<file path="src/rtl/z4ml_inv_serial.sv">
// rtl/z4ml_inv_serial.sv - bit-serial inverse of the z4ml adder (A = S - B - CIN), optional Z4ML_INV_FAST_EN
// Recovers addend A from sum S, known addend B and carry-in; flags sums no legal A can reach.
// Defining Z4ML_INV_FAST_EN replaces the serial subtract with a single-cycle (W+2)-bit subtract.

module z4ml_inv_serial #(
    parameter int W = 3
) (
    input  logic         clk,
    input  logic         rst_n,
    input  logic         in_valid,
    output logic         in_ready,
    input  logic [W:0]   in_s,
    input  logic [W-1:0] in_b,
    input  logic         in_cin,
    output logic         out_valid,
    input  logic         out_ready,
    output logic [W-1:0] out_a,
    output logic         out_err
);

    typedef enum logic [1:0] {
        IDLE = 2'd0,
        RUN  = 2'd1,
        DONE = 2'd2
    } state_t;

    state_t     state;
    state_t     state_nxt;
    logic [W:0] s_reg;
    logic [W:0] b_reg;
    logic       borrow;
    logic       last;

    always_ff @(posedge clk or negedge rst_n) begin
        if (!rst_n) begin
            state <= IDLE;
        end else begin
            state <= state_nxt;
        end
    end

    always_comb begin
        state_nxt = state;
        case (state)
            IDLE:    if (in_valid)  state_nxt = RUN;
            RUN:     if (last)      state_nxt = DONE;
            DONE:    if (out_ready) state_nxt = IDLE;
            default: state_nxt = IDLE;
        endcase
    end

    always_comb begin
        in_ready  = (state == IDLE);
        out_valid = (state == DONE);
    end

`ifdef Z4ML_INV_FAST_EN
    // The extra top bit of diff is the final borrow; bit W is the overflow of A.
    logic [W+1:0] diff;

    assign diff = {1'b0, s_reg} - {1'b0, b_reg} - (W+2)'(borrow);
    assign last = 1'b1;

    always_ff @(posedge clk or negedge rst_n) begin
        if (!rst_n) begin
            s_reg   <= '0;
            b_reg   <= '0;
            borrow  <= 1'b0;
            out_a   <= '0;
            out_err <= 1'b0;
        end else if (state == IDLE && in_valid) begin
            s_reg  <= in_s;
            b_reg  <= {1'b0, in_b};
            borrow <= in_cin;
        end else if (state == RUN) begin
            out_a   <= diff[W-1:0];
            out_err <= diff[W+1] | diff[W];
        end
    end
`else
    localparam int CW = $clog2(W + 2);

    logic [CW-1:0] cnt;
    logic [W-1:0]  d_reg;
    logic          d_bit;
    logic          borrow_nxt;

    // Operands shift right so the current bit is always at index 0.
    assign d_bit      = s_reg[0] ^ b_reg[0] ^ borrow;
    assign borrow_nxt = (~s_reg[0] & (b_reg[0] | borrow)) | (b_reg[0] & borrow);
    assign last       = (cnt == CW'(W));

    always_ff @(posedge clk or negedge rst_n) begin
        if (!rst_n) begin
            s_reg   <= '0;
            b_reg   <= '0;
            borrow  <= 1'b0;
            cnt     <= '0;
            d_reg   <= '0;
            out_a   <= '0;
            out_err <= 1'b0;
        end else if (state == IDLE && in_valid) begin
            s_reg  <= in_s;
            b_reg  <= {1'b0, in_b};
            borrow <= in_cin;
            cnt    <= '0;
            d_reg  <= '0;
        end else if (state == RUN) begin
            s_reg  <= s_reg >> 1;
            b_reg  <= b_reg >> 1;
            borrow <= borrow_nxt;
            cnt    <= cnt + CW'(1);
            // d bits enter at the top; after W shifts d_reg holds d[W-1:0].
            d_reg  <= (d_reg >> 1) | (W'(d_bit) << (W - 1));
            if (last) begin
                out_a   <= d_reg;
                out_err <= borrow_nxt | d_bit;
            end
        end
    end
`endif

endmodule

</file>
<file path="config.mk">
export PLATFORM = asap7
export DESIGN_NAME = z4ml_inv_serial
export DESIGN_NICKNAME = d
export VERILOG_FILES = /design/src/rtl/z4ml_inv_serial.sv
export SDC_FILE = /design/constraint.sdc
export NUM_CORES = 1
export LEC_CHECK = 0
export ABC_AREA = 1
export BUFFER_PORTS_ARGS = -buffer_cell BUFx2_ASAP7_75t_R
export CORE_ASPECT_RATIO = 0.8
export CORE_MARGIN = 1
export CORE_UTILIZATION = 40
export CORNER = TC
export CTS_CLUSTER_DIAMETER = 10
export DETAILED_ROUTE_END_ITERATION = 8
export HOLD_SLACK_MARGIN = 5.0
export PLACE_DENSITY_LB_ADDON = 0.15
export SETUP_SLACK_MARGIN = 2.0
export SYNTH_ARGS = -nofsm -noshare
export SYNTH_HDL_FRONTEND = slang
export SYNTH_SLANG_ARGS = --single-unit
</file>
<file path="constraint.sdc">
# times in ps, capacitances in fF
create_clock -name clk -period 240 [get_ports clk]
set_input_delay 0 -clock clk [delete_from_list [all_inputs] [get_ports clk]]
set_output_delay 0 -clock clk [all_outputs]
set_load 10 [all_outputs]
</file>
# Word level (Yosys, flattened, before mapping)

Index checks and enable logic that the tools add are counted.

Register bits: 21
Input bits: 12
Output and inout bits: 6
Logic and storage cells: 44

Add/sub/neg operators: 1
Equal/unequal tests: 6
Mux-type cells: 14
Bitwise logic cells: 10
Reductions and logical operators: 5

Operator list:

| cell                  | count |
|---|---|
| $mux W4               | 4 |
| $mux W3               | 4 |
| $mux W2               | 3 |
| $pmux W2 S3           | 1 |
| $reduce_and A3 Y1     | 2 |
| $ne A2 B2 Y1 const B  | 2 |
| $add A3 B1 Y3 const B | 1 |
| $eq A3 B2 Y1 const B  | 1 |
| $or A1 B1 Y1          | 3 |
| $or A2 B3 Y3          | 1 |
| $and A1 B1 Y1         | 2 |
| $eq A2 B1 Y1 const B  | 1 |
| $eq A2 B2 Y1 const B  | 1 |
| $logic_not A2 Y1      | 1 |
| $mux W1               | 2 |
| $ne A2 B1 Y1 const B  | 1 |
| $not A1 Y1            | 2 |
| $reduce_bool A2 Y1    | 1 |
| $xor A1 B1 Y1         | 2 |
| $logic_and A1 B1 Y1   | 1 |

# Depth between registers and ports, before layout

Gate-level depths: netlist of run 1.

Depth in word-level cells: 5
Gate-level depth with buffers: 6
Mapped depth without buffers: 6

# Worst setup path before layout of run 1

No wires, ideal clock.

Path kind: register to register
Start point: register state[0]
End point: register s_reg[0]
Data arrival time: 192.5 ps
Data required time: 218.9 ps
Path slack: 26.4 ps
Cell stages (with the launch flop): 7
Cell sequence: DFFASRHQNx1 > BUFx12f > INVx6 > OAI21x1 > INVx4 > OR2x2 > NAND2x2

Longest elaborated chain between the ends: 3
Elaborated cells between the ends (all ways): 5
Those cells by class: eq/ne: 1; mux: 1; reduce/logical: 3

Ends and longest elaborated chain:

| what                                                 | RTL line | RTL |
|---|---|---|
| start, declared                                      | 27       | `state_t state;` |
| start signal, assigned                               | 38       | `state <= state_nxt;` |
| $logic_not A2 Y1                                     | 102      | `end else if (state == IDLE && in_valid) begin` |
| $logic_and A1 B1 Y1                                  | 102      |  |
| $mux W4 / $reduce_bool A2 Y1 (equally long branches) | -        |  |
| end signal, assigned                                 | 103      | `s_reg <= in_s;` |
| end signal, assigned                                 | 109      | `s_reg <= s_reg >> 1;` |
| end, declared                                        | 29       | `logic [W:0] s_reg;` |

Several ways; a longest one is shown, not always the timed one.
A chain may end at the register's enable or synchronous reset.

# Final worst setup path of run 1

Start point: register state[1]
End point: register b_reg[2]

Longest elaborated chain between the ends: 3
Elaborated cells between the ends (all ways): 5
Those cells by class: eq/ne: 1; mux: 1; reduce/logical: 3

Ends and longest elaborated chain:

| what                                                 | RTL line | RTL |
|---|---|---|
| $logic_not A2 Y1                                     | 102      |  |
| $logic_and A1 B1 Y1                                  | 102      |  |
| $mux W4 / $reduce_bool A2 Y1 (equally long branches) | -        |  |
| end signal, assigned                                 | 104      | `b_reg <= {1'b0, in_b};` |
| end signal, assigned                                 | 110      | `b_reg <= b_reg >> 1;` |
| end, declared                                        | 30       | `logic [W:0] b_reg;` |

Several ways; a longest one is shown, not always the timed one.

==> impl_metrics.py, run 1 <==
metrics = {
    "floorplanning": {
        "initial_core_util_pct": 42.44,
        "die_area_um2": 70.15,
        "die_x_um": 9.117,
        "io-pin-count": 18,
        "core_um2": 38.20,
        "rows": 20,
        "die_h_um": 7.694,
    },
    "global_routing": {
        "grt_pass1_wl_um": 478,
        "track_usage_pct": 5.502,
        "grt_pass1_vias": 1126,
        "grt_max_degree": 21,
        "grt_remaining_overflow": 0,
    },
    "clock_tree": {
        "clkSlewWorstSetupHoldPaths_ps": 32,
        "tritoncts": "built",
        "cts.path.max_buffers": 2,
        "insertion_delay_ps": 45,
        "cts_setup_buffers": 0,
        "ctsResizeCount": 0,
        "clock-root-buffer": "BUFx2",
        "holdBufCountCts": 31,
        "numCtsBuffers": 3,
        "h-tree-depth": 1,
        "clock_sinks": 20,
    },
    "sta": {
        "worst_slew_pin_slew_ps": 87.99,
        "setup_viol": 0,
        "finalClockSkew_ps": 3.643,
        "fin_crit_sh_pct": 94.93,
        "setup_ws_ps": 12.16,
        "relSlewSlack_pct": 72.50,
        "setup_tns_ps": 0,
        "rsz0062_at_grt": "false",
        "drv_slew": 0,
        "min_period_ps": 227.8,
        "fmax_mhz": 4389,
        "hold_viol_final": 0,
    },
    "hold_path": {
        "min_path_type": "primary input to async pin",
    },
    "synthesis": {
        "synth_area_leaders": "DFFASRHQNx1, NOR3x1, NAND2x1, NOR2x1, AOI21x1",
        "yosysUniqueCellTypes": 25,
        "yosys_warnings": 1,
        "ys_seq_elements": 20,
        "yosys.area.top_type": "DFFASRHQNx1",
        "syn_inst": 105,
        "netlist_area_um2": 16.21,
        "ys_seq_area_share_pct": 46.76,
        "netlist.area_leader.share_pct": 46.76,
        "syn_avg_cell_area_um2": 0.1544,
    },
    "power_and_ir_drop": {
        "p_per_area_nw_per_um2": 27750,
        "pwr-share-clk_pct": 6.6,
        "power.total_w": 0.0006086,
        "vdd_drop_max_uv": 5934,
        "p_sw_share_pct": 50.98,
        "p_sw_w": 0.0003102,
        "pwr-share-seq_pct": 33.4,
        "power_leakage_nw": 13.37,
        "internal-power_w": 0.0002983,
        "combPwrFrac_pct": 60.0,
    },
    "final_layout": {
        "fillers": 227,
        "seq_area_um2": 7.582,
        "layout_common_cells": "BUFx2, DFFASRHQNx1, TIEHIx1",
        "multi_input_area_um2": 7.290,
        "final_common_cell": "BUFx2",
        "num_antenna_cells": 0,
        "largest_reg_flops": 4,
        "layout-drive-gt1-share_pct": 38.42,
        "layout.nets": 192,
        "synthToLayoutAreaGrowth_pct": 35.25,
    },
    "drt": {
        "vias": 1121,
        "wl_per_cell_um": 1.258,
        "drtIter0Drc": 2,
        "firstDrtPassIters": 4,
        "via_per_inst": 5.166,
        "finalWirelength_um": 273,
        "drc": 0,
        "ant_nets": 0,
    },
    "placed_design": {
        "globalplace.congestion": 0.4906,
        "port_buffers": 17,
        "pre_cts_slack_ps": 7.150,
        "hpwl_um": 210.8,
    },
    "flow_run": {
        "cap_violations": 0,
    },
    "critical_path": {
        "critical_path_class": "flip-flop to flip-flop",
        "worst_setup_path_end_kind": "flip-flop",
        "crit_fanout": 7,
        "cpPeakStageDelay_ps": 97,
        "cpMaxStageDelayCell": "DFFASRHQNx1",
        "path_cells": "NAND3x1, BUFx3, OAI22x1, BUFx2",
        "cp-start-kind": "flip-flop",
        "rrSetupSlack_ps": 12,
        "arrival_ps": 272,
        "critical_path_required_ps": 284,
    },
    "run_status": {
        "status": "finished clean",
    },
}
power by group through the flow:
stage                     registers [W]  clock network (W)  logic, W
after floorplan                0.000193                  0  0.000324
after global placement         0.000206                  0  0.000355
after detailed placement       0.000207                  0  0.000357
after CTS                      0.000203          0.0000416  0.000369
after global routing           0.000206          0.0000440  0.000383
final                          0.000203          0.0000404  0.000365
path summary, 6_finish.rpt:
check | from | cells after the start | to
min in group clk | in_s[2] | 5 | s_reg[2]
setup reg to reg | state[1] | 4 | b_reg[2]
hold / removal | rst_n | 4 | s_reg[1]
hold reg to reg | d_reg[0] | 1 | d_reg[0]
max in group asynchronous | rst_n | 4 | out_a[2]
setup / recovery | state[1] | 4 | b_reg[2]
layout make-up:
type                            instances  share of cell area [%]
Multi-Input combinational cell         64                   33.24
Timing Repair Buffer                   52                   17.55
Tie cell                               20                   3.989
Clock buffer                            3                  0.9973
Tap cell                               40                   5.319
Sequential cell                        20                   34.57
Inverter                               18                   4.322
critical path: cells and delay by family (launching register included):
| family | cells | cell delay, ps |
|---|---|---|
| AND/OR/NAND/NOR | 1 | 61 |
| buffers and inverters | 2 | 55 |
| flip-flops | 1 | 97 |
| AO/OA/AOI/OAI | 1 | 11 |
Yosys cell counts:
master	count
AND2x2	1
AO21x1	1
AO22x1	1
AOI21x1	7
BUFx12f	1
BUFx3	1
DFFASRHQNx1	20
FAx1	1
INVx1	14
INVx2	1
INVx3	1
INVx4	1
INVx6	1
NAND2x1	13
NAND2x2	3
NAND3x1	1
NOR2x1	12
NOR2x2	1
NOR3x1	8
OA21x2	2
OAI21x1	6
OAI22x1	4
OR2x2	2
OR3x1	1
TIEHIx1	1
metrics by stage:
step | area (µm²) | utilization (%) | hold WS (ps) | std cells
floorplan | 17.04 | - | -21.16 | 124
global placement | 19.45 | 50.92 | 15.87 | 183
detailed placement | 19.45 | 50.92 | 15.40 | 183
CTS | 21.93 | 57.40 | 5.333 | 217
global route | 21.93 | 57.40 | 5.292 | 217
finish | 21.93 | 57.40 | 4.929 | 217
metal layers:
| metal | share of wire [%] | vias up | routed length (µm) | GRT usage (%) |
|---|---|---|---|---|
| M4 | 9.2 | 8 | 25 | 2.878 |
| M7 | 0 | - | 0 | 0 |
| M6 | 0 | 0 | 0 | 0 |
| M3 | 48 | 46 | 132 | 11.03 |
| M5 | 2.6 | 0 | 7 | 1.561 |
| M1 | - | 452 | - | - |
| M2 | 39 | 615 | 107 | 11.52 |
logic make-up (layout without fill, tap and decap cells):
| logic type | after synthesis | in the layout | share of synthesized area [%] |
|---|---|---|---|
| adder cells (fa/ha/maj) | 1 | 1 | 1.259 |
| AO/OA/AOI/OAI | 21 | 21 | 15.56 |
| buffers and inverters | 20 | 73 | 8.004 |
| other | 1 | 20 | 0.2698 |
| flip-flops | 20 | 20 | 46.76 |
| AND/OR/NAND/NOR | 42 | 42 | 28.15 |
Power figures use the tool's default switching activity.
==> inputs of run 2 (changes only) <==
==> constraint.sdc (replaced) <==
# times in ps, capacitances in fF
create_clock -name clk -period 230 [get_ports clk]
set_input_delay 0 -clock clk [delete_from_list [all_inputs] [get_ports clk]]
set_output_delay 0 -clock clk [all_outputs]
set_load 10 [all_outputs]
==> impl_metrics.py, run 2 (synthesis gave the netlist of run 1 again) <==
metrics = {
    "final_layout": {
        "layoutNonFillerInstCount": 225,
        "largest_reg_flops": 4,
        "layout-drive-gt1-share_pct": 42.16,
        "layout.nets": 200,
        "layout_common_cells": "BUFx2, DFFASRHQNx1, TIEHIx1",
        "fillers": 227,
        "num_antenna_cells": 0,
        "final_common_cell": "BUFx2",
        "seq_area_um2": 7.582,
        "synthToLayoutAreaGrowth_pct": 39.57,
        "multi_input_area_um2": 7.290,
    },
    "critical_path": {
        "critical_path_class": "flip-flop to output port",
        "cp-start-kind": "flip-flop",
        "critical_path_required_ps": 230,
        "worst_setup_path_end_kind": "output port",
        "crit_fanout": 5,
        "arrival_ps": 222,
    },
    "sta": {
        "worst_slew_pin_slew_ps": 90.42,
        "hold_viol_final": 0,
        "drv_slew": 0,
        "rsz0062_at_grt": "true",
        "finalClockSkew_ps": 4.944,
        "fin_crit_sh_pct": 96.34,
        "min_period_ps": 221.6,
        "hold_ws_ps": 3.883,
        "fmax_mhz": 4513,
        "setup_ws_ps": 8.417,
        "relSlewSlack_pct": 71.74,
        "setup_viol": 0,
    },
    "global_routing": {
        "track_usage_pct": 6.135,
        "grt_remaining_overflow": 0,
        "grtUsagem4_pct": 2.817,
        "m3_usage_pct": 12.14,
        "busiest_layer": "M2",
        "grt_max_degree": 21,
        "grt_pass1_wl_um": 532,
        "use_m2_pct": 13.36,
        "grt_pass1_vias": 1226,
    },
    "clock_tree": {
        "insertion_delay_ps": 47,
        "numCtsBuffers": 3,
        "clock_sinks": 20,
        "clock-root-buffer": "BUFx2",
        "cts.path.max_buffers": 2,
        "clkSlewWorstSetupHoldPaths_ps": 35,
        "tritoncts": "built",
        "h-tree-depth": 1,
    },
    "floorplanning": {
        "initial_core_util_pct": 42.44,
        "die_area_um2": 70.15,
        "io-pin-count": 18,
        "die_h_um": 7.694,
        "die_x_um": 9.117,
        "rows": 20,
        "core_um2": 38.20,
    },
    "drt": {
        "firstDrtPassIters": 2,
        "via_per_inst": 5.258,
        "finalWirelength_um": 307,
        "drc": 0,
        "vias": 1183,
        "wl_per_cell_um": 1.364,
        "drtIter0Drc": 9,
        "ant_nets": 0,
    },
    "power_and_ir_drop": {
        "power.total_w": 0.0006759,
        "p_per_area_nw_per_um2": 29870,
        "vdd_drop_max_uv": 6244,
        "power_leakage_nw": 14.35,
    },
    "run_status": {
        "status": "finished clean",
    },
    "placed_design": {
        "dp.cells": 183,
        "globalplace.congestion": 0.4807,
        "port_buffers": 17,
        "pre_cts_slack_ps": -4.391,
        "hpwl_um": 218.8,
    },
    "flow_run": {
        "cap_violations": 0,
    },
    "hold_path": {
        "min_path_type": "primary input to async pin",
    },
}
[run 2: routing by layer]
metal  routed length (µm)  up-vias  part of all wire (%)
M5                     10        0                   3.3
M3                    149       60                    49
M7                      0        -                     0
M2                    117      645                    38
M1                      -      468                     -
M4                     30       10                   9.8
M6                      0        0                     0
[run 2: power by group]
part	switching [W]	total, W	leakage (nW)	internal (W)
Combinational	0.000269	0.000425	10.8	0.000157
Sequential	0.0000404	0.000206	3.33	0.000165
Clock	0.0000309	0.0000446	0.205	0.0000137
[run 2: worst paths after layout]
kind	cells past startpoint	slack (ps)	to	from
min in group clk	5	6	borrow	in_valid
setup / recovery	3	8	in_ready	state[1]
setup reg to reg	6	11	out_err	b_reg[0]
max in group asynchronous	4	198	out_a[1]	rst_n
hold reg to reg	1	56	d_reg[0]	d_reg[0]
hold / removal	4	4	s_reg[0]	rst_n
[run 2: final cells by class]
class                   instances  share of cell area, %
inverters                      18                  4.317
clock buffers                   3                 0.9665
repair buffers                 60                  19.97
well taps                      40                  5.155
flip-flops and latches         20                  33.51
tie cells                      20                  3.866
multi-input cells              64                  32.22
[run 2: timing repair]
item	in CTS	in global routing
setup buffers	4	2
setup endpoints to repair	2	6
gates resized for setup	0	2
hold buffers	32	1
endpoints found under the hold margin	31	1
pin swaps	1	1
[run 2: metrics by stage]
| stage | util (%) | TNS [ps] | area, µm² |
|---|---|---|---|
| after floorplan | - | 0 | 17.04 |
| after global placement | 50.92 | 0 | 19.45 |
| after global routing | 59.24 | 0 | 22.63 |
| after CTS | 58.51 | 0 | 22.35 |
| after detailed placement | 50.92 | -4.391 | 19.45 |
| final | 59.24 | 0 | 22.63 |
[run 2: worst max-delay path, stage by stage, from the launching register on]
cell	delay (ps)
DFFASRHQNx1	86
BUFx3	33
AND2x2	19
BUFx2	34
==> inputs of run 3 (changes only) <==
--- a/config.mk
+++ b/config.mk
@@ -15,7 +15,7 @@
 export DETAILED_ROUTE_END_ITERATION = 8
 export HOLD_SLACK_MARGIN = 5.0
 export PLACE_DENSITY_LB_ADDON = 0.15
-export SETUP_SLACK_MARGIN = 2.0
+export SETUP_SLACK_MARGIN = 40.0
 export SYNTH_ARGS = -nofsm -noshare
 export SYNTH_HDL_FRONTEND = slang
 export SYNTH_SLANG_ARGS = --single-unit
==> impl_metrics.py, run 3 (synthesis gave the netlist of run 1 again) <==
metrics = {
    "final_layout": {
        "layout_common_cells": "BUFx2, DFFASRHQNx1, TIEHIx1",
        "layout-drive-gt1-share_pct": 48.44,
        "final_util_pct": 64.81,
        "num_antenna_cells": 0,
        "layout.nets": 206,
        "design_area_um2": 24.76,
        "fillers": 210,
        "synthToLayoutAreaGrowth_pct": 52.70,
        "largest_reg_flops": 4,
        "final_common_cell": "BUFx2",
    },
    "clock_tree": {
        "clock_sinks": 20,
        "clock-root-buffer": "BUFx2",
        "numCtsBuffers": 3,
        "cts.path.max_buffers": 2,
        "tritoncts": "built",
        "h-tree-depth": 1,
        "insertion_delay_ps": 47,
        "clkSlewWorstSetupHoldPaths_ps": 36,
    },
    "global_routing": {
        "grt_max_degree": 21,
        "track_usage_pct": 5.944,
        "grt_remaining_overflow": 0,
        "grt_pass1_vias": 1223,
        "grt_pass1_wl_um": 514,
    },
    "floorplanning": {
        "core_um2": 38.20,
        "rows": 20,
        "die_h_um": 7.694,
        "io-pin-count": 18,
        "die_area_um2": 70.15,
        "initial_core_util_pct": 42.44,
        "die_x_um": 9.117,
    },
    "critical_path": {
        "arrival_ps": 252,
        "cp-start-kind": "flip-flop",
        "cpPeakStageDelay_ps": 66,
        "cpMaxStageDelayCell": "DFFASRHQNx1",
        "rrSetupSlack_ps": 9,
        "worst_setup_path_end_kind": "flip-flop",
        "critical_path_required_ps": 260,
        "path_cells": "INVx2, FAx1, INVx1, NAND2x1, NOR3x1, NOR2x1",
        "critical_path_class": "flip-flop to flip-flop",
        "crit_fanout": 2,
        "critPathBufInv": 2,
        "critPathTopFamily": "flip-flops",
    },
    "hold_path": {
        "min_path_type": "primary input to flip-flop",
    },
    "sta": {
        "setup_ws_ps": 8.736,
        "fmax_mhz": 4519,
        "drv_slew": 0,
        "fin_crit_sh_pct": 96.20,
        "finalClockSkew_ps": 3.927,
        "hold_viol_final": 0,
        "worst_slew_pin_slew_ps": 88.76,
        "setup_viol": 0,
        "rsz0062_at_grt": "true",
        "hold_ws_ps": 9.145,
        "min_period_ps": 221.3,
        "relSlewSlack_pct": 72.26,
        "setup_tns_ps": 0,
    },
    "drt": {
        "via_per_inst": 5.103,
        "vias": 1184,
        "drc": 0,
        "ant_nets": 0,
        "drtIter0Drc": 3,
        "finalWirelength_um": 302,
        "wl_m4_um": 28,
        "firstDrtPassIters": 2,
        "wl_per_cell_um": 1.302,
        "wl_m3_um": 152,
        "m2_length_um": 112,
    },
    "placed_design": {
        "dpl_cell_area_um2": 19.55,
        "port_buffers": 17,
        "globalplace.congestion": 0.4988,
        "pre_cts_slack_ps": 14.83,
        "hpwl_um": 204.6,
    },
    "power_and_ir_drop": {
        "vdd_drop_max_uv": 7996,
        "power_leakage_nw": 17.39,
        "p_per_area_nw_per_um2": 31690,
    },
    "run_status": {
        "status": "finished clean",
    },
    "flow_run": {
        "cap_violations": 0,
    },
}
run 3: through the flow:
stage / instances / total power, W
after detailed placement: 183 / 0.0005938
after global routing: 232 / 0.0008104
after global placement: 183 / 0.0005904
after CTS: 231 / 0.0007520
final: 232 / 0.0007846
after floorplan: 124 / 0.0005396
run 3: path summary, 6_finish.rpt:
path | endpoint | start | depth (start not counted)
worst min register to register | d_reg[1] | d_reg[2] | 1
max in group asynchronous | cnt[2] | rst_n | 5
worst max-delay path | out_err | borrow | 6
worst max register to register | out_err | borrow | 6
worst min-delay path | b_reg[1] | in_valid | 5
min in group asynchronous | b_reg[1] | rst_n | 5
run 3: final cells by class:
cell class	instances	area [µm²]	share of cell area (%)
well taps	40	1.166	4.711
flip-flops and latches	20	7.582	30.62
repair buffers	65	5.672	22.91
inverters	18	1.035	4.181
tie cells	20	0.8748	3.534
multi-input cells	65	8.034	32.45
clock buffers	4	0.3937	1.590
run 3: power breakdown:
part	internal [W]	switching, W
Combinational	0.000215	0.000309
Sequential	0.000165	0.0000347
Clock	0.0000280	0.0000323
run 3: worst reg2reg max path, stage by stage (launching register included):
cell and delay [ps]:
DFFASRHQNx1 66, INVx2 16, FAx1 56, INVx1 18
NAND2x1 18, NOR3x1 17, NOR2x1 12
run 3: routing by layer:
| metal | part of all wire (%) | vias to the layer above | GRT usage, % |
|---|---|---|---|
| M3 | 50 | 49 | 12.70 |
| M5 | 3.3 | 0 | 1.685 |
| M4 | 9.3 | 11 | 2.694 |
| M1 | - | 482 | - |
| M2 | 37 | 642 | 11.87 |
| M6 | 0 | 0 | 0 |
| M7 | 0 | - | 0 |
run 3: timing repair:
item / CTS / global route
setup endpoints to repair: 17 / 20
gates cloned: 1 / 0
gates resized for setup: 18 / 10
setup buffers: 11 / 1
pin swaps: 10 / 11
hold endpoints to repair: 33 / 0
hold buffers: 32 / 0
